--- src/rtl/expr_pkg.sv ---
`default_nettype none
// ============================================================================
//  Module   : expr_pkg
//  Brief    : Shared types and ASCII constants for the expression evaluator.
//             Optional subtraction support is controlled by EXPR_SUB_EN.
//  Revision : 1.0  initial release
// ============================================================================
package expr_pkg;

   // FSM states of the evaluator
   typedef enum logic [1:0] {
      S_OPND = 2'd0,   // expecting a digit
      S_OPTR = 2'd1,   // expecting an operator
      S_ERR  = 2'd2    // syntax error seen, waiting for '='
   } state_t;

   // Decoded character classes
   typedef enum logic [2:0] {
      C_DIGIT = 3'd0,
      C_ADD   = 3'd1,
      C_MUL   = 3'd2,
      C_SUB   = 3'd3,
      C_EQ    = 3'd4,
      C_BAD   = 3'd5
   } char_class_t;

   // ASCII codes of the recognised characters
   localparam logic [7:0] C_ASCII_ZERO  = 8'h30;  // '0'
   localparam logic [7:0] C_ASCII_NINE  = 8'h39;  // '9'
   localparam logic [7:0] C_ASCII_PLUS  = 8'h2B;  // '+'
   localparam logic [7:0] C_ASCII_STAR  = 8'h2A;  // '*'
   localparam logic [7:0] C_ASCII_MINUS = 8'h2D;  // '-'
   localparam logic [7:0] C_ASCII_EQ    = 8'h3D;  // '='

endpackage
`default_nettype wire

--- src/rtl/expr_char_class.sv ---
`default_nettype none
// ============================================================================
//  Module   : expr_char_class
//  Brief    : Combinational decoder from an ASCII byte to a character class
//             and a 4-bit digit value. C_SUB is only produced when
//             EXPR_SUB_EN is defined; otherwise '-' decodes as C_BAD.
//  Revision : 1.0  initial release
// ============================================================================
module expr_char_class
   import expr_pkg::*;
(
   input  logic [7:0]  in,
   output char_class_t cls,
   output logic [3:0]  digit
);

   // Classify the byte; digit is only meaningful when cls == C_DIGIT
   always_comb begin
      cls   = C_BAD;
      // '0'..'9' are 8'h30..8'h39, so the low nibble is already in - '0'
      digit = in[3:0];
      if ((in >= C_ASCII_ZERO) && (in <= C_ASCII_NINE)) begin
         cls = C_DIGIT;
      end else begin
         case (in)
            C_ASCII_PLUS:  cls = C_ADD;
            C_ASCII_STAR:  cls = C_MUL;
            C_ASCII_EQ:    cls = C_EQ;
`ifdef EXPR_SUB_EN
            C_ASCII_MINUS: cls = C_SUB;
`endif
            default:       cls = C_BAD;
         endcase
      end
   end

endmodule
`default_nettype wire

--- src/rtl/expr_eval.sv ---
`default_nettype none
// ============================================================================
//  Module   : expr_eval
//  Brief    : Evaluates a stream of single-digit ASCII operands with '+' and
//             '*' ('*' binds tighter), terminated by '='. Produces a
//             registered result, a one-cycle done strobe and an error flag.
//             Define EXPR_SUB_EN to accept '-' as a binary operator.
//  Revision : 1.0  initial release
// ============================================================================
module expr_eval
   import expr_pkg::*;
#(
   parameter int WIDTH = 16
)
(
   input  logic             clk,
   input  logic             clr,
   input  logic             in_vld,
   input  logic [7:0]       in,
   output logic [WIDTH-1:0] result,
   output logic             done,
   output logic             err
);

   char_class_t      w_cls;
   logic [3:0]       w_digit;
   logic [WIDTH-1:0] w_digit_ext;
   logic [WIDTH-1:0] w_term;
   logic [WIDTH-1:0] w_total;

   state_t           r_state;
   logic [WIDTH-1:0] r_sum;    // completed terms
   logic [WIDTH-1:0] r_prod;   // current term (magnitude)
   logic             r_mul;    // next digit multiplies into r_prod
`ifdef EXPR_SUB_EN
   logic             r_neg;    // current term is subtracted
`endif

   expr_char_class u_char_class (
      .in    (in),
      .cls   (w_cls),
      .digit (w_digit)
   );

   assign w_digit_ext = WIDTH'(w_digit);

   // Signed value of the current term and the running total including it
   always_comb begin
`ifdef EXPR_SUB_EN
      w_term = r_neg ? (~r_prod + 1'b1) : r_prod;
`else
      w_term = r_prod;
`endif
      w_total = r_sum + w_term;
   end

   // Evaluator FSM, accumulators and registered outputs
   always_ff @(posedge clk or posedge clr) begin
      if (clr) begin
         r_state <= S_OPND;
         r_sum   <= '0;
         r_prod  <= '0;
         r_mul   <= 1'b0;
`ifdef EXPR_SUB_EN
         r_neg   <= 1'b0;
`endif
         result  <= '0;
         done    <= 1'b0;
         err     <= 1'b0;
      end else begin
         // strobes last exactly one cycle, bubbles included
         done <= 1'b0;
         err  <= 1'b0;
         if (in_vld) begin
            case (r_state)
               S_OPND: begin
                  if (w_cls == C_DIGIT) begin
                     r_prod  <= r_mul ? (r_prod * w_digit_ext) : w_digit_ext;
                     r_state <= S_OPTR;
                  end else if (w_cls == C_EQ) begin
                     // empty expression or trailing operator
                     done    <= 1'b1;
                     err     <= 1'b1;
                     r_sum   <= '0;
                     r_prod  <= '0;
                     r_mul   <= 1'b0;
`ifdef EXPR_SUB_EN
                     r_neg   <= 1'b0;
`endif
                     r_state <= S_OPND;
                  end else begin
                     r_state <= S_ERR;
                  end
               end
               S_OPTR: begin
                  case (w_cls)
                     C_MUL: begin
                        r_mul   <= 1'b1;
                        r_state <= S_OPND;
                     end
                     C_ADD: begin
                        r_sum   <= w_total;
                        r_mul   <= 1'b0;
`ifdef EXPR_SUB_EN
                        r_neg   <= 1'b0;
`endif
                        r_state <= S_OPND;
                     end
`ifdef EXPR_SUB_EN
                     C_SUB: begin
                        r_sum   <= w_total;
                        r_mul   <= 1'b0;
                        r_neg   <= 1'b1;
                        r_state <= S_OPND;
                     end
`endif
                     C_EQ: begin
                        result  <= w_total;
                        done    <= 1'b1;
                        r_sum   <= '0;
                        r_prod  <= '0;
                        r_mul   <= 1'b0;
`ifdef EXPR_SUB_EN
                        r_neg   <= 1'b0;
`endif
                        r_state <= S_OPND;
                     end
                     default: r_state <= S_ERR;
                  endcase
               end
               S_ERR: begin
                  // everything but '=' is swallowed; result is left untouched
                  if (w_cls == C_EQ) begin
                     done    <= 1'b1;
                     err     <= 1'b1;
                     r_sum   <= '0;
                     r_prod  <= '0;
                     r_mul   <= 1'b0;
`ifdef EXPR_SUB_EN
                     r_neg   <= 1'b0;
`endif
                     r_state <= S_OPND;
                  end
               end
               default: r_state <= S_OPND;
            endcase
         end
      end
   end

endmodule
`default_nettype wire

--- config.mk ---
export PLATFORM = ihp-sg13g2
export DESIGN_NAME = expr_eval
export DESIGN_NICKNAME = d
export VERILOG_FILES = /design/src/rtl/expr_pkg.sv /design/src/rtl/expr_char_class.sv /design/src/rtl/expr_eval.sv
export SDC_FILE = /design/constraint.sdc
export NUM_CORES = 1
export LEC_CHECK = 0
export ABC_CLOCK_PERIOD_IN_PS = 3970
export BUFFER_PORTS_ARGS = -buffer_cell sg13g2_buf_2
export CAP_MARGIN = 20
export CORE_MARGIN = 25
export CORE_UTILIZATION = 55
export CTS_BUF_LIST = sg13g2_buf_2
export DETAILED_ROUTE_END_ITERATION = 8
export MAX_ROUTING_LAYER = Metal4
export PLACE_DENSITY = 0.84
export SLEW_MARGIN = 10
export SYNTH_ARGS = -nofsm -noshare
export SYNTH_HDL_FRONTEND = slang
export SYNTH_SLANG_ARGS = --single-unit
--- constraint.sdc ---
create_clock -name clk -period 3.97 [get_ports clk]
set_input_delay 0.1985 -clock clk [delete_from_list [all_inputs] [get_ports clk]]
set_output_delay 0.1985 -clock clk [all_outputs]
set_load 0.05 [all_outputs]
==> results of run 1 <==
## cell type report
class	instances	area, sq um	share of cell area
clock buffer	9	81.6	0.00881
sequential	53	2600	0.280
multi-input combinational	584	5810	0.627
clock inverter	3	16.3	0.00176
timing repair buffer	78	617	0.0666
inverter	27	147	0.0159
## final timing paths
path,endpoint
hold / removal,r_state[1]
min in group asynchronous,result[15]
setup reg to reg,r_prod[15]
setup / recovery,r_prod[15]
hold reg to reg,result[14]
max in group asynchronous,r_sum[2]
## flip-flops by register name, indices dropped and copies added (netlist names)
register / flops
done: 1
err: 1
r_mul: 1
r_prod: 16
r_state: 2
r_sum: 16
result: 16
## per-layer routing
layer / vias to the layer above / GRT usage / share of wire
Metal2: 2157 / 0.180 / 0.53
Metal1: 2516 / - / -
Metal5: - / - / 0
Metal3: 150 / 0.0996 / 0.42
Metal4: 0 / 0.000993 / 0.050
## per-stage QoR
step | power, uW | cell area [sq um] | hold WS [ps]
global route | 939 | 9270 | 153
global placement | 777 | 9170 | 270
detailed placement | 779 | 9170 | 275
floorplan | 778 | 9220 | 270
CTS | 919 | 9270 | 147
finish | 915 | 9270 | 164
## worst reg2reg max path, stage by stage, from the launching register on
cell	delay, ps
dfrbpq_1	270
buf_1	190
a22oi_1	110
o21ai_1	180
xnor2_1	140
xnor2_1	200
nor3_1	170
o21ai_1	90
a221oi_1	320
a221oi_1	210
nor4_2	240
nor4_1	100
nor4_2	320
o21ai_1	140
a22oi_1	100
nand2b_1	70
## power by group
| part | switching, uW | total (uW) | internal [uW] |
|---|---|---|---|
| logic | 32.9 | 49.3 | 16.3 |
| clock network | 104 | 151 | 47.4 |
| registers | 1.77 | 715 | 713 |
## cells by family after synthesis
group | after synthesis
compound gates | 175
xor+xnor | 99
buf+inv | 81
flops | 53
mux | 2
simple gates | 308
## layout by cell type, fill, tap and decap left out
cell type	instances
buf_1	50
a22oi_1	14
and4_1	1
and2_1	18
dfrbpq_1	53
and3_1	4
a21oi_1	31
nor3_1	19
inv_1	30
buf_2	37
nand2b_1	19
nand3b_1	8
nand4_1	15
a21oi_2	2
or2_1	14
nor2_1	49
a221oi_1	13
nor4_1	5
nor2b_1	5
xnor2_1	72
a21o_1	13
o21ai_1	102
or3_1	2
nor4_2	2
xor2_1	27
nand3_1	13
nand2_1	130
mux2_1	2
nand2_2	4
==> metrics.md, run 1 <==
| Metric | Value |
|---|---|
| Status | finished clean |
| Max Slew Vio Count | 0 |
| Placed Cells | approximately 740 |
| Mapped cell area | approximately 9200 sq um |
| Dpl hpwl | 13,300 um |
| Post-place setup slack | approximately 840 ps |
| Core area | about 16,000 sq um |
| Metal3 wire len | 6690 um |
| Number of global-route vias before repair | between 4,000 and 5,000 |
| Max_cap viols | 0 |
| Pre-antenna DRT Iters | 5 |
| CTS H-tree depth | 3 |
| Post-CTS Hold Fix Bufs | 0 |
| Total global-route track usage | 0.0942 |
| Total die area | 32,200 sq um |
| Critical path depth | 15 |
| Antenna diodes | 0 |
| Final Wtd Congestion | 0.597 |
| Mapped Cells | roughly 720 |
| Post_cts resized | 0 |
| Total grt overflow | 0 |
| Fill count | 891 |
| VDD IR max | 1.76 mV |
| R2R cell count | 15 |
| R2R setup slack | 990 ps |
| NumNets Final | 764 |
| Setup slack after layout | approximately 990 ps |
| Final cell count without fillers | 754 |
| Metal2 wire length | 8590 um |
| Largest net degree at the start of global routing | 9 |
| Critical path's slowest cell | a221oi_1 |
| Top cell type's share of synthesized area | 0.282 |
| Largest area contributor in the netlist | dfrbpq_1 |
| CTS tree | done |
| Num tapcells | 0 |
| Initial antenna violation count | 0 |
| Xor and xnor area share after synthesis | 0.156 |
| RSZ-0062 raised after global routing | false |
| Most common cell in the netlist | nand2_1 |
| Worst Hold Class | in -> reg |
| Total length of routed wires | 16,100 um |
| Top FF cell, synth | dfrbpq_1 |
| Seq/Total Area, Yosys | 0.282 |
| Slew at the pin closest to its max-slew limit | 544 ps |
| Compound-gate portion of the synthesized area | 0.189 |
| # Post-CTS Setup Buffers | 0 |
| DRC | 0 |
| Hold Fails Final Rpt | 0 |
| Final Critical Period | 2980 ps |
| Metal4 WL | 809 um |
| CTS buffer count | 9 |
| Area share of and/or/nand/nor cells after synthesis | 0.281 |
| IO buf count | 28 |
| Max-fanout violation count | 0 |
| Max-slew headroom | 0.783 |
| Crit path max-delay family | compound AO/OA/AOI/OAI gates |
| Root buf cell | buf_2 |
| Mean Syn Cell Area | 12.8 sq um |
| Core Util, Final | 0.578 |
| Clk Latency, worst-skew pair | 260 ps |
| Top post-synthesis cells by area | dfrbpq_1, xnor2_1, nand2_1 |
| WP buf/inv | 1 |
| Largest family of logic cells by synthesized area | simple AND/OR/NAND/NOR gates |
| Deepest clock path buffer count | 2 |
| I/O Pins | 29 |
| Pwr per Cell Area | between 90 and 100 nW/um^2 |
| Syn Nets | 729 |
| Reg2reg start | r_prod[4] |
| Post-route ant nets | 0 |
| Yosys cell types | 32 |
| Die width | 179 um |
| Layout area overhead | 0.531% |
| Crit path from | r_prod[4] |
| Synth Register Bits | 53 |
| Row cnt | 33 |
| Setup tns final | 0 ps |
| First-pass GRT wire length | between 20,000 and 30,000 um |
| Most used cell, CP | o21ai_1 |
| Leak | 0.463 uW |
| Hold Path Stages | 3 |
| Clk sinks | 53 |
| Crit-path max FO | 8 |
| Mux cell area share after synthesis | 0.00394 |
| Starting Density | 0.575 |
| Period utilization | 0.752 |
| Yosys warns | 1 |
| Final setup fails | 0 |
| Max frequency | approximately 340 MHz |
| Die height | about 180 um |
| Clock Pin Slew Worst Setup and Hold Paths | 80 ps |
| WL per Instance | approximately 21 um |
| Iteration-0 DRC Markers | ~340 |
| CP endpoint kind | flip-flop |
| Kind of critical path | reg -> reg |
| Crit-path max cell delay | 320 ps |
| Via count | 4,823 |
| Critical-path cell list | buf_1 -> a22oi_1 -> o21ai_1 -> xnor2_1 -> xnor2_1 -> nor3_1 -> o21ai_1 -> a221oi_1 -> a221oi_1 -> nor4_2 -> nor4_1 -> nor4_2 -> o21ai_1 -> a22oi_1 -> nand2b_1 |
| Crit path DAT | 3140 ps |
| Top cells by count, synth | nand2_1, o21ai_1, xnor2_1 |
| Worst setup SP type | flip-flop |
| Vias per cell | 6.40 |
| Layout cell share with drive strength beyond 1 | 0.0597 |
| Setup Skew | 10.5 ps |
| CP required | 4130 ps |
| Hold Crit Start | in_vld |
(Power assumes the default switching activity.)
==> inputs of run 2 (changes only) <==
ABC_CLOCK_PERIOD_IN_PS = 2800   (was 3970)
clock period = 2.8 ns   (was 3.97 ns; I/O delays follow)
==> run 2 against run 1 <==
Compared with the run above: utilization is 2.1 points higher; non-clock buffer count is 34 higher; maximum frequency is 14% higher; register-to-register slack worse by 810 ps; global-route usage is 0.68 points higher; critical path depth is 5 higher; worst setup slack worse by 810 ps; final cell count is 4.5% higher; clock-buffer cell count stayed put; clock skew is 3.8 ps higher; hold slack worse by 63 ps; routed wire length is 7.4% higher.
==> metrics.md, run 2 (synthesized netlist as in run 1, its figures left out) <==
| Metric | Value |
|---|---|
| Max_cap viols | 0 |
| Root buf cell | buf_2 |
| Pre-antenna DRT Iters | 5 |
| Status | finished clean |
| Critical path's slowest cell | dfrbpq_2 |
| Worst Hold Class | in -> reg |
| Dpl hpwl | 13,800 um |
| Die height | around 180 um |
| Clk Latency, worst-skew pair | 270 ps |
| Clk sinks | between 50 and 60 |
| Via count | about 5,100 |
| Most common cell after layout, fill and taps aside | nand2_1 |
| Starting Density | 0.575 |
| DRC | 0 |
| Hold Crit Start | in_vld |
| Largest registers | r_prod: 16 flops, r_sum: 16 flops, result: 16 flops |
| Total global-route track usage | 0.101 |
| CP required | 2940 ps |
| Initial antenna violation count | 0 |
| Placed Cells | 752 |
| Final setup fails | 0 |
| Leak | ~0.45 uW |
| Crit path DAT | approximately 2800 ps |
| Max Slew Vio Count | 0 |
| CTS tree | done |
| Clock Pin Slew Worst Setup and Hold Paths | around 80 ps |
| Iteration-0 DRC Markers | 492 |
| Most used cell, CP | buf_1 |
| Die width | 179 um |
| Total grt overflow | 0 |
| WP buf/inv | 7 |
| Max-fanout violation count | 0 |
| CTS buffer count | 9 |
| Crit-path max FO | 7 |
| Metal2 wire length | between 9000 and 10,000 um |
| WL per Instance | roughly 22 um |
| Final Wtd Congestion | 0.613 |
| Antenna diodes | 0 |
| Max frequency | 381 MHz |
| Number of global-route vias before repair | 4,757 |
| Deepest clock path buffer count | 2 |
| Max-slew headroom | 0.813 |
| First-pass GRT wire length | 28,400 um |
| Layout cell share with drive strength beyond 1 | 0.0926 |
| Crit path from | r_prod[1] |
| Metal4 WL | 1150 um |
| Crit-path max cell delay | 230 ps |
| Core area | 16,000 sq um |
| Setup Skew | 14.3 ps |
| Kind of critical path | reg -> reg |
| IO buf count | 28 |
| Vias per cell | 6.45 |
| Final Critical Period | 2630 ps |
| Post-CTS Hold Fix Bufs | 0 |
| Layout area overhead | 4.17% |
| I/O Pins | 29 |
| Post-route ant nets | 0 |
| Hold Fails Final Rpt | 0 |
| Period utilization | 0.938 |
| Reg2reg start | r_prod[1] |
| Core Util, Final | 0.598 |
| CP endpoint kind | flip-flop |
| CTS H-tree depth | 3 |
| Slew at the pin closest to its max-slew limit | about 470 ps |
| Final cell count without fillers | 788 |
| Worst setup SP type | flip-flop |
| Metal3 wire len | 7130 um |
| Critical-path cell list | buf_2 -> nand4_1 -> a21oi_2 -> xor2_1 -> xnor2_1 -> a21o_1 -> nand4_1 -> nand4_1 -> buf_2 -> nand2_1 -> a221oi_1 -> buf_2 -> buf_1 -> buf_1 -> buf_1 -> buf_1 -> nor2_2 -> o21ai_1 -> xnor2_1 -> o21ai_1 |
| Num tapcells | 0 |
| Largest net degree at the start of global routing | 9 |
| Pwr per Cell Area | about 140 nW/um^2 |
| Total die area | approximately 32,000 sq um |
| NumNets Final | 798 |
| Crit path max-delay family | buffers and inverters |
| Total length of routed wires | between 15,000 and 20,000 um |
| Row cnt | 33 |
| Most frequent cells in the layout | nand2_1, o21ai_1, xnor2_1, buf_1, buf_2 |
| VDD IR max | 3.16 mV |
## run 2: cell type report
class,count,area (sq um)
timing repair buffer,112,887
clock buffer,9,81.6
inverter,27,147
sequential,53,2610
multi-input combinational,584,5860
clock inverter,3,16.3
fill,883,6440
## run 2: final timing paths
path / slack (ps) / to / cells past startpoint
worst max-delay path: 170 / r_prod[12] / 20
worst min register to register: 290 / result[7] / 2
max in group asynchronous: 1970 / err / 5
min in group asynchronous: 140 / result[13] / 2
worst min-delay path: 100 / err / 3
worst max register to register: 170 / r_prod[12] / 20
## run 2: worst min-delay path, cell delays in order
cell,delay (ps)
buf_2,90
nand2_1,60
nor2_1,40
## run 2: metrics by stage
| stage | TNS (ps) | instance area [sq um] | worst slack, ps | total power (uW) | hold slack (ps) |
|---|---|---|---|---|---|
| 5_1_grt | -126 | 9600 | -46.8 | 1350 | 80.9 |
| 6_report | 0 | 9600 | 174 | 1310 | 101 |
| 4_1_cts | 0 | 9360 | 4.32 | 1310 | 82.6 |
| 2_1_floorplan | 0 | 9220 | 530 | 1100 | 238 |
| 3_3_place_gp | 0 | 9250 | 118 | 1100 | 271 |
| 3_5_place_dp | -81.6 | 9250 | -53.0 | 1110 | 275 |
## run 2: routing by layer
metal,part of all wire,global-route usage
Metal4,0.067,0.00184
Metal2,0.52,0.197
Metal3,0.41,0.104
Metal5,0,-
## run 2: power by group
group / internal (uW) / switching [uW]
Sequential: 1010 / 2.59
Combinational: 26.2 / 50.3
Clock: 67.2 / 152
Total: 1100 / 205
## run 2: timing repair
| action | CTS | global route |
|---|---|---|
| setup buffers | 1 | 23 |
| pin swaps | 1 | 18 |
| gates cloned | 0 | 0 |
| setup endpoints to repair | 1 | 10 |
| gates resized for setup | 0 | 21 |
